`src/rtl/prbs31_lock_mon.sv`:
```
// PRBS31 lock monitor: counts errors over a window of checked beats.
// Ports: clk/rst_n (async, active-high), beat_i, err_i -> lose_lock_o.
module prbs31_lock_mon #(
   parameter int LOCK_WIN    = 64,
   parameter int LOCK_THRESH = 8
) (
   input  logic clk,
   input  logic rst_n,
   input  logic beat_i,
   input  logic err_i,
   output logic lose_lock_o
);

   localparam int CW = $clog2(LOCK_WIN);
   localparam int EW = $clog2(LOCK_WIN + 1);
   localparam int SW = EW + 1;
   localparam logic [SW-1:0] THR = SW'(LOCK_THRESH);
   localparam logic [CW-1:0] LAST = CW'(LOCK_WIN - 1);

   logic [CW-1:0] win_cnt_q, win_cnt_d;
   logic [EW-1:0] win_err_q, win_err_d;
   logic [SW-1:0] sum;

   // Error total including the beat being checked right now.
   assign sum = {1'b0, win_err_q} + {{EW{1'b0}}, err_i};
   assign lose_lock_o = beat_i && (sum >= THR);

   always_comb begin
      win_cnt_d = win_cnt_q;
      win_err_d = win_err_q;
      if (beat_i) begin
         if (lose_lock_o || win_cnt_q == LAST) begin
            win_cnt_d = '0;
            win_err_d = '0;
         end else begin
            win_cnt_d = win_cnt_q + CW'(1);
            win_err_d = sum[EW-1:0];
         end
      end
   end

   always_ff @(posedge clk or posedge rst_n) begin
      if (rst_n) begin
         win_cnt_q <= '0;
         win_err_q <= '0;
      end else begin
         win_cnt_q <= win_cnt_d;
         win_err_q <= win_err_d;
      end
   end

endmodule

```
`config.mk`:
```
export PLATFORM = ihp-sg13g2
export DESIGN_NAME = prbs31_lock_mon
export DESIGN_NICKNAME = d
export VERILOG_FILES = /design/src/rtl/prbs31_lock_mon.sv
export SDC_FILE = /design/constraint.sdc
export NUM_CORES = 1
export LEC_CHECK = 0
export BUFFER_PORTS_ARGS = -buffer_cell sg13g2_buf_2
export CAP_MARGIN = 20
export CORE_AREA = 24 24 87 90
export DETAILED_ROUTE_END_ITERATION = 8
export DIE_AREA = 0 0 111 114
export GPL_TIMING_DRIVEN = 0
export PLACE_DENSITY = 0.51
export SYNTH_ARGS = -nofsm -noshare
export SYNTH_HDL_FRONTEND = slang
export SYNTH_SLANG_ARGS = --single-unit
```
`constraint.sdc`:
```
create_clock -name clk -period 0.95 [get_ports clk]
set_clock_uncertainty 0.05 [all_clocks]
set_input_delay 0.095 -clock clk [delete_from_list [all_inputs] [get_ports clk]]
set_output_delay 0.095 -clock clk [all_outputs]
set_load 0.005 [all_outputs]
```
# Word level (Yosys, flattened, before mapping)
# Index checks and enable logic that the tools add are counted.
dict set report totals {
  register_bits 13
  elab_cells 10
  inputBits 4
  out_inout_bits 1
}
dict set report op_classes {
  n_eq_ne 1
  n_reduce_logical 2
  add_sub_neg 2
  n_mux 2
  n_lt_le_gt_ge 1
}
# operator count
set op_table {}
lappend op_table {{7-bit by 1-bit adder with 8-bit output} 1}
lappend op_table {{8-bit by 4-bit >= comparator with 1-bit output, second input constant} 1}
lappend op_table {{7-bit 2-to-1 mux} 1}
lappend op_table {{6-bit by 1-bit adder with 6-bit output, second input constant} 1}
lappend op_table {{6-bit == test, second input constant} 1}
lappend op_table {{6-bit 2-to-1 mux} 1}
lappend op_table {{1-bit logical AND} 1}
lappend op_table {{1-bit logical OR} 1}

# Logic depth before layout (Yosys ltp)
# Gate-level depths: netlist (run 1).
dict set report depth {
  ltp_word 5
  ltp_mapped 5
  ltp_nobuf 4
}

# Worst setup path before layout (run 1)
# No wires, ideal clock.
dict set report synth_path {
  kind {register to register}
  from {register win_cnt_q[0]}
  to {register win_cnt_q[0]}
  setup_slack_ps 27
  required_time_ps 777
  path_buffers 0
  arrival_ps 750
  path_stages_with_launch 5
  synth_period_minus_slack_ps 923
  setup_ps 123
  path_cell_list {dfrbpq_1 and4_2 nand4_1 nand3_1 nor2_1}
}
dict set report synth_between {
  elab_chain_cells 3
  word_cells_on_any_way 4
  classes_between {add/sub (1); eq/ne (1); mux (1); reduce/logical (1)}
}
# item line
set synth_lines {}
lappend synth_lines {{from (decl)} 20} ;# logic [CW-1:0] win_cnt_q, win_cnt_d;
lappend synth_lines {{from (signal assigned)} 47} ;# win_cnt_q <= win_cnt_d;
lappend synth_lines {{branches (longest 2 deep; another with 6-bit by 1-bit adder with 6-bit output)} --}
lappend synth_lines {{6-bit 2-to-1 mux (*)} 32} ;# if (lose_lock_o || win_cnt_q == LAST) begin
# Every way passes the cells marked *.
# A chain may end at the register's enable or synchronous reset.

# Worst setup path after layout (run 1)
dict set report layout_path {
  from {register win_err_q[4]}
  to {register win_err_q[2]}
}
dict set report layout_between {
  elab_chain_cells 5
}
# item line
set layout_lines {}
lappend layout_lines {{from (decl)} 21} ;# logic [EW-1:0] win_err_q, win_err_d;
lappend layout_lines {{from (signal assigned)} 48} ;# win_err_q <= win_err_d;
lappend layout_lines {{7-bit by 1-bit adder with 8-bit output} 25} ;# assign sum = {1'b0, win_err_q} + {{EW{1'b0}}, err_i};
lappend layout_lines {{8-bit by 4-bit >= comparator with 1-bit output} 26} ;# assign lose_lock_o = beat_i && (sum >= THR);
lappend layout_lines {{1-bit logical AND} 26}
lappend layout_lines {{1-bit logical OR} 32}
lappend layout_lines {{7-bit 2-to-1 mux} 32}
# Every way passes these cells.

==> impl_metrics.yaml, run 1 <==
synthesis:
  synth_nets: 58
  synth_cells: 54
  synth_largest_area_cell: "dfrbpq_1"
  netlist_area_um2: 1080
  ys_seq_area_share_pct: 59.0
  synth_warnings: 1
  synth_top_cell_area_share_pct: 59.0
  ys_seq_elements: 13
  synthDistinctLibCells: 15
  synth_area_per_cell_um2: 20.0
  synth.area.top_cells: "dfrbpq_1 (59%), xor2_1 (9.4%), nor2_1 (6.7%), and4_2 (4.5%), xnor2_1 (4.0%)"
timing:
  final_hold_viol_count: 0
  final.setup.worst_slack_ps: -56.7
  tightest_slew_ps: 233
  setup_viol: 7
  relSlewSlack_pct: 90.7
  fmax_ghz: 0.993
  fin_crit_sh_pct: 106
  period_needed_ps: 1010
  slew_viol_final: 0
  drv_fanout: 0
  setup_tns_ps: -349
  rsz0062_at_grt: "yes"
global_routing:
  antenna_found_initial: 0
  grt_max_degree: 9
  grt.total_usage_pct: 1.96
  grt_overflow_total: 0
  grt_first_pass_wirelength_um: 2670
  grt_pass1_vias: 447
die:
  io_pins: 5
  rows: 16
  n_tap_cell: 0
  die_h_um: 114
  start_util_pct: 28.4
  core-area_um2: 3800
  dieWidth_um: 111
  dieArea_um2: 12700
cells_and_area:
  final_common_cell: "buf_1"
  regArea_um2: 650
  nets: 81
  fillers: 249
  drive_above_1_share_pct: 34.2
  multi_input_area_um2: 446
  syn_to_final_growth_pct: 21.5
  final_cell_mix: "buf_1 (12), nor2_1 (8), xor2_1 (7), buf_2 (7), dfrbpq_2 (7)"
  postLayoutCellArea_um2: 1310
  num_antenna_cells: 0
setup_path:
  crit_buf_inv: 2
  crit_chain: "nor4_2 -> nand2b_2 -> buf_2 -> nand3_1 -> buf_4 -> nor2_1"
  end_kind: "flip-flop"
  slowest_stage: "dfrbpq_2"
  r2r-start: "win_err_q[4]"
  slowest_delay_ps: 210
  critPathTopFamily: "simple AND/OR/NAND/NOR gates"
  r2r-end: "win_err_q[2]"
  worstPathArrival_ps: 1010
  r2r_cells: 6
  worstPathRequired_ps: 960
  cp_max_fo: 7
  r2r_setup_slack_ps: -60
  critPathKind: "reg2reg"
  critPathLaunchType: "flip-flop"
place:
  detailedPlace.worstSlack_ps: -222
  dpl.hpwl_um: 1050
  dpl_cell_area_um2: 1130
  port_buffers: 3
  finalWeightedCongestion: 0.471
worst_hold_path:
  hold_start: "err_i"
  hold_end: "win_err_q[0]"
  hold_path.class: "in2reg"
  hold-path-cell-count: 4
run:
  drv_cap: 0
routing:
  drc: 0
  drt_pass1_iterations: 3
  drtIter0Drc: 20
  wl_um: 1650
  avgRoutedWirePerCell_um: 21.7
  vias_per_cell: 5.80
  wl_metal4_um: 5
  vias: 441
  wl_metal3_um: 809
  drt-metal2-wl_um: 831
  ant_nets: 0
cts:
  cts_tree: "built"
  clk_latency_ps: 170
  cts_max_level: 1
  root_buffer: "buf_2"
  numCtsBuffers: 3
  clk_pin_slew_ps: 70
  numClockSinks: 13
  clk_path_buf_depth: 2
power:
  p_leak_nw: 162
  design_power_total_mw: 1.54
  peakVddDrop_mv: 3.38
  p_per_area_nw_per_um2: 1180
status:
  violations: "setup timing"
  outcome: "finished, violations left"
-- area by class of cell --
cell class / count / share of cell area [%]
inverter: 1 / 0.415
timing repair buffer: 18 / 11.8
buffer: 1 / 1.80
multi-input combinational: 39 / 34.0
clock inverter: 1 / 0.415
sequential: 13 / 49.5
clock buffer: 3 / 2.07
-- sequential cells by signal, indices dropped and copies added, names as in the netlist --
| name | flops |
|---|---|
| win_err_q | 7 |
| win_cnt_q | 6 |
-- cell usage after synthesis --
cell type	count
nor2_1	10
nand4_1	2
inv_1	1
and2_1	1
nor4_1	1
nand2_1	5
nor2b_1	1
xnor2_1	3
buf_8	1
dfrbpq_1	13
and4_2	3
nand3_1	4
xor2_1	7
nand2b_1	1
and4_1	1
-- layer usage --
metal / track usage (%) / part of all wire, % / up-vias
Metal5: 0 / 0 / -
Metal2: 4.24 / 50 / 200
Metal1: - / - / 239
Metal4: 0 / 0.30 / 0
Metal3: 3.67 / 49 / 2
-- how the worst max path moves through the flow --
stage	startpoint	to	cells after the start
6_report	win_err_q[4]	win_err_q[2]	6
5_1_grt	win_err_q[4]	win_err_q[2]	6
4_1_cts	win_err_q[4]	win_err_q[0]	6
3_5_place_dp	beat_i	win_err_q[6]	6
3_3_place_gp	win_cnt_q[0]	win_cnt_q[2]	4
2_1_floorplan	win_cnt_q[0]	win_cnt_q[0]	4
-- tightest hold or removal path: stages --
cell and delay [ps]:
buf_2 70, nand2_1 50, xor2_1 70, nor2_1 30
-- report_power, final --
group          internal, mW  switching [mW]  total, mW
Sequential             1.01          0.0815       1.09
Clock                0.0667           0.108      0.175
Combinational         0.153           0.122      0.275
-- cell families after synthesis --
group	count (synthesis)	synth area share, %
xor gates and xnor gates	10	13.4
buffers and inverters	2	2.69
DFF	13	59.0
and+or+nand+nor	29	24.9
-- stage by stage --
| stage | hold WS (ps) | cells | utilization (%) |
|---|---|---|---|
| after CTS | 110 | 76 | 34.1 |
| after floorplan | 164 | 54 | - |
| after global placement | 176 | 57 | 29.1 |
| after global routing | 109 | 76 | 34.5 |
| final | 119 | 76 | 34.5 |
| after detailed placement | 158 | 60 | 29.7 |
-- what timing repair did --
item	CTS	global route
endpoints found under the setup margin	8	11
gates resized for setup	10	5
setup buffers	11	0
hold buffers	1	0
hold endpoints to repair	1	0
pin swaps	4	2
No activity file was read; power rests on OpenSTA's default activity.
==> inputs of run 2 (changes only) <==
- HOLD_SLACK_MARGIN: unset -> 0.02
- PLACE_DENSITY: 0.51 -> 0.5
- clock period: 0.95 -> 1 ns (I/O delays scaled with it)
==> run 2 against run 1 <==
  * The flow now finishes without violations
  * Hold slack about the same
  * Sequential share of layout area shrank 0.80 points
  * Via count fell by 7.0%
  * Global-route usage shrank 0.058 points
  * Routed wire length is 6.0% lower
  * Clock power is 6% lower
  * Maximum frequency rose by 6.4%
  * Die area stayed put
  * Cell area rose by 1.9%
  * Power is 3.1% lower
  * Final cell count up 3.9%
  * Clock-buffer cell count stayed put
==> impl_metrics.yaml, run 2 (synthesized netlist as in run 1, its figures left out) <==
timing:
  timing.hold.ws_ps: 119
  final.setup.worst_slack_ps: 53.6
  setup_viol: 0
  period_needed_ps: 946
  drv_fanout: 0
  slew_viol_final: 0
  tightest_slew_ps: 223
  fmax_ghz: 1.06
  rsz0062_at_grt: "yes"
  relSlewSlack_pct: 91.1
  final_hold_viol_count: 0
  fin_crit_sh_pct: 94.6
cells_and_area:
  postLayoutCellArea_um2: 1340
  num_antenna_cells: 0
  final_cell_mix: "buf_1 (16), nor2_1 (9), dfrbpq_2 (8), xor2_1 (7), buf_2 (6)"
  fin_util_pct: 35.2
  drive_above_1_share_pct: 30.4
  regMostFlops: "win_err_q"
  top_regs: "win_err_q (7), win_cnt_q (6)"
  final_common_cell: "buf_1"
  largest_reg_flops: 7
  final_cells: 79
  nets: 84
  syn_to_final_growth_pct: 23.9
  fillers: 255
place:
  detailedPlace.worstSlack_ps: -219
  port_buffers: 3
  finalWeightedCongestion: 0.470
  dpl.hpwl_um: 1090
  dpl_cell_area_um2: 1130
  place_inst: 60
cts:
  root_buffer: "buf_2"
  cts_max_level: 1
  clk_latency_ps: 170
  numCtsBuffers: 3
  cts_tree: "built"
  numClockSinks: 13
  clk_path_buf_depth: 2
  clk_pin_slew_ps: 70
routing:
  vias_per_cell: 5.19
  drt_pass1_iterations: 4
  drtIter0Drc: 30
  wl_um: 1550
  vias: 410
  drc: 0
  avgRoutedWirePerCell_um: 19.6
  ant_nets: 0
power:
  p_per_area_nw_per_um2: 1120
  p_leak_nw: 159
  peakVddDrop_mv: 11.6
setup_path:
  worstPathArrival_ps: 950
  slowest_delay_ps: 210
  cp_max_fo: 2
  slowest_stage: "dfrbpq_2"
  crit_chain: "and4_1 -> buf_1 -> nand4_1 -> xor2_1 -> nor2_1"
  critPathTopFamily: "simple AND/OR/NAND/NOR gates"
  critPathLaunchType: "flip-flop"
  critPathKind: "reg2reg"
  end_kind: "flip-flop"
  crit_buf_inv: 1
  worstPathRequired_ps: 1000
die:
  dieArea_um2: 12700
  rows: 16
  n_tap_cell: 0
  dieWidth_um: 111
  start_util_pct: 28.4
  die_h_um: 114
  core-area_um2: 3800
  io_pins: 5
global_routing:
  grt_max_degree: 9
  grt_first_pass_wirelength_um: 2590
  grt_overflow_total: 0
  grt.total_usage_pct: 1.91
  antenna_found_initial: 0
  grt_pass1_vias: 435
run:
  drv_cap: 0
worst_hold_path:
  hold_path.class: "in2reg"
status:
  outcome: "completed"
[run 2: cell types whose count changed in the layout (fill, tap and decap cells not counted)]
cell and change:
and4_1 +1, and4_2 -1, buf_1 +4, buf_2 -1, buf_4 -1, buf_8 +1, dfrbpq_1 -1, dfrbpq_2 +1
nor2_1 +1, nor2_2 -1
[run 2: cell type report]
cell class | count | area, um2 | area share [%]
timing repair buffer | 21 | 183 | 13.7
clock buffer | 3 | 27.2 | 2.04
clock inverter | 1 | 5.44 | 0.407
multi-input combinational | 39 | 441 | 33.0
sequential | 13 | 651 | 48.7
buffer | 1 | 23.6 | 1.76
inverter | 1 | 5.44 | 0.407
[run 2: worst reg2reg max path, stage delays in order, from the launching register on]
cell and delay [ps]:
dfrbpq_2 210, and4_1 180, buf_1 100, nand4_1 130, xor2_1 120, nor2_1 50
[run 2: worst paths after layout]
path | startpoint | endpoint | slack (ps) | depth (start not counted)
max | win_err_q[1] | win_err_q[6] | 50 | 5
min | err_i | win_err_q[0] | 120 | 4
max reg2reg | win_err_q[1] | win_err_q[6] | 50 | 5
min reg2reg | win_err_q[4] | win_err_q[4] | 270 | 1
max in group asynchronous | rst_n | win_cnt_q[3] | 530 | 3
min in group asynchronous | rst_n | win_err_q[4] | 270 | 3
[run 2: timing repair]
item | in CTS | in global routing
hold buffers | 1 | 0
resized for setup | 2 | 11
pin swaps | 3 | 5
endpoints found under the hold margin | 1 | 0
setup buffers | 4 | 10
setup endpoints to repair | 8 | 10
[run 2: power by group]
part	total (mW)	switching, mW	internal [mW]
logic	0.295	0.130	0.165
clock network	0.165	0.101	0.0633
registers	1.03	0.0697	0.964
[run 2: layer usage]
metal,routed length (um),GRT usage [%],up-vias
Metal1,-,-,240
Metal2,739,3.70,170
Metal3,808,3.86,0
Metal4,0,0,0
Metal5,0,0,-
[run 2: per-stage QoR]
step | TNS (ps) | total power, mW
3_5_place_dp | -1650 | 1.25
5_1_grt | -60.1 | 1.58
2_1_floorplan | 0 | 1.20
4_1_cts | 0 | 1.43
3_3_place_gp | -514 | 1.24
6_report | 0 | 1.49
==> inputs of run 3 (changes only) <==
--- a/config.mk
+++ b/config.mk
@@ -9,5 +9,5 @@
 export CAP_MARGIN = 20
-export CORE_AREA = 24 24 87 90
+export CORE_AREA = 18 18 81 84
 export DETAILED_ROUTE_END_ITERATION = 8
-export DIE_AREA = 0 0 111 114
+export DIE_AREA = 0 0 99 102
 export GPL_TIMING_DRIVEN = 0
==> constraint.sdc (replaced) <==
create_clock -name clk -period 1 [get_ports clk]
set_clock_uncertainty 0.05 [all_clocks]
set_input_delay 0.15 -clock clk [delete_from_list [all_inputs] [get_ports clk]]
set_output_delay 0.15 -clock clk [all_outputs]
set_load 0.005 [all_outputs]
==> run 3 against run 2 <==
  * Combinational power rose by 5%
  * Power rose by 2.0%
  * Clock-buffer cell count unchanged
  * Via count up 14%
==> impl_metrics.yaml, run 3 (synthesized netlist as in run 1, its figures left out) <==
timing:
  timing.hold.ws_ps: 195
  drv_fanout: 0
  final_hold_viol_count: 0
  slew_viol_final: 0
  setup_viol: 0
  tightest_slew_ps: 238
  rsz0062_at_grt: "yes"
  period_needed_ps: 999
  fmax_ghz: 1.00
  relSlewSlack_pct: 90.5
  fin_crit_sh_pct: 99.9
setup_path:
  worstPathArrival_ps: 1010
  r2r_setup_slack_ps: 0.9
  worstPathRequired_ps: 1010
  critPathKind: "reg2reg"
  r2r_cells: 6
  r2r-start: "win_err_q[4]"
  r2r-end: "win_cnt_q[0]"
  critPathLaunchType: "flip-flop"
  cp_max_fo: 7
  end_kind: "flip-flop"
status:
  outcome: "completed"
routing:
  drt-metal2-wl_um: 1010
  wl_um: 1800
  ant_nets: 0
  wl_metal3_um: 773
  drt_pass1_iterations: 4
  vias: 469
  vias_per_cell: 5.58
  drc: 0
  wl_metal4_um: 18
  avgRoutedWirePerCell_um: 21.4
  drtIter0Drc: 50
die:
  start_util_pct: 26.9
  dieWidth_um: 99
  dieArea_um2: 10100
  rows: 17
  io_pins: 5
  core-area_um2: 4010
  die_h_um: 102
  n_tap_cell: 0
cells_and_area:
  fillers: 268
  syn_to_final_growth_pct: 27.9
  top_regs: "win_err_q (7), win_cnt_q (6)"
  multi_input_area_um2: 448
  regMostFlops: "win_err_q"
  regArea_um2: 650
  final_common_cell: "buf_1"
  num_antenna_cells: 0
  postLayoutCellArea_um2: 1380
  largest_reg_flops: 7
  fin_util_pct: 34.4
  drive_above_1_share_pct: 31.0
  final_cells: 84
  final_cell_mix: "buf_1 (20), xor2_1 (7), nor2_1 (7), buf_2 (7), dfrbpq_2 (7)"
  nets: 89
power:
  p_leak_nw: 169
  p_per_area_nw_per_um2: 1100
  peakVddDrop_mv: 4.25
worst_hold_path:
  hold_path.class: "in2reg"
  hold-path-cell-count: 4
  hold_start: "err_i"
  hold_end: "win_err_q[1]"
place:
  finalWeightedCongestion: 0.455
  dpl_cell_area_um2: 1130
  dpl.hpwl_um: 1100
  place_inst: 60
  port_buffers: 3
global_routing:
  grt_max_degree: 9
  grt_pass1_vias: 476
  grt.total_usage_pct: 2.53
  grt_overflow_total: 0
  grt_first_pass_wirelength_um: 2790
  antenna_found_initial: 0
cts:
  numCtsBuffers: 3
  clk_pin_slew_ps: 70
  cts_tree: "built"
  clk_latency_ps: 170
  root_buffer: "buf_2"
  cts_max_level: 1
  numClockSinks: 13
  clk_path_buf_depth: 2
run:
  drv_cap: 0
-- run 3: cell types whose count changed in the layout (fill, tap and decap cells not counted), sizes merged --
cell	previous run	this run
buf	24	29
-- run 3: timing repair --
action / in CTS / in global routing
gates cloned: 0 / 0
pin swaps: 6 / 7
setup buffers: 10 / 9
hold endpoints to repair: 0 / 1
endpoints found under the setup margin: 8 / 10
hold buffers: 0 / 1
resized for setup: 9 / 6
-- run 3: worst max-delay path, cell delays in order, from the launching register on --
cell,delay (ps)
dfrbpq_2,210
nor4_2,130
nand2b_2,130
buf_1,80
nand3_1,110
buf_8,120
nor2_1,50
-- run 3: worst max-delay path by stage --
stage | slack (ps) | end | cells after the start | start
2_1_floorplan | 80 | win_cnt_q[0] | 5 | beat_i
3_3_place_gp | -80 | win_err_q[2] | 4 | win_cnt_q[0]
3_5_place_dp | -290 | win_err_q[0] | 6 | beat_i
4_1_cts | -20 | lose_lock_o | 4 | win_err_q[4]
5_1_grt | -50 | lose_lock_o | 4 | win_err_q[3]
6_report | 0.9 | win_cnt_q[0] | 6 | win_err_q[4]
-- run 3: metal layers --
layer   GRT usage (%)  part of all wire (%)
Metal3           4.20                    43
Metal4              0                   1.0
Metal5              0                     0
Metal2           6.11                    56
-- run 3: report_power, final --
| part | switching [mW] | internal (mW) | total (mW) |
|---|---|---|---|
| logic | 0.138 | 0.173 | 0.311 |
| clock network | 0.105 | 0.0634 | 0.169 |
| registers | 0.0787 | 0.964 | 1.04 |
| total | 0.322 | 1.20 | 1.52 |
-- run 3: area by class of cell --
class                           count  share of cell area [%]
Multi-Input combinational cell     39                    32.5
Clock inverter                      1                   0.394
Clock buffer                        3                    1.97
Sequential cell                    13                    47.0
Timing Repair Buffer               26                    16.0
Buffer                              1                    1.71
Inverter                            1                   0.394
-- run 3: stage by stage --
step           power [mW]  worst slack [ps]  setup TNS, ps
2_1_floorplan        1.20              77.0              0
3_3_place_gp         1.24             -82.6           -567
3_5_place_dp         1.26              -293          -2530
4_1_cts              1.46             -19.8          -19.8
5_1_grt              1.60             -50.8           -306
6_report             1.52             0.912              0
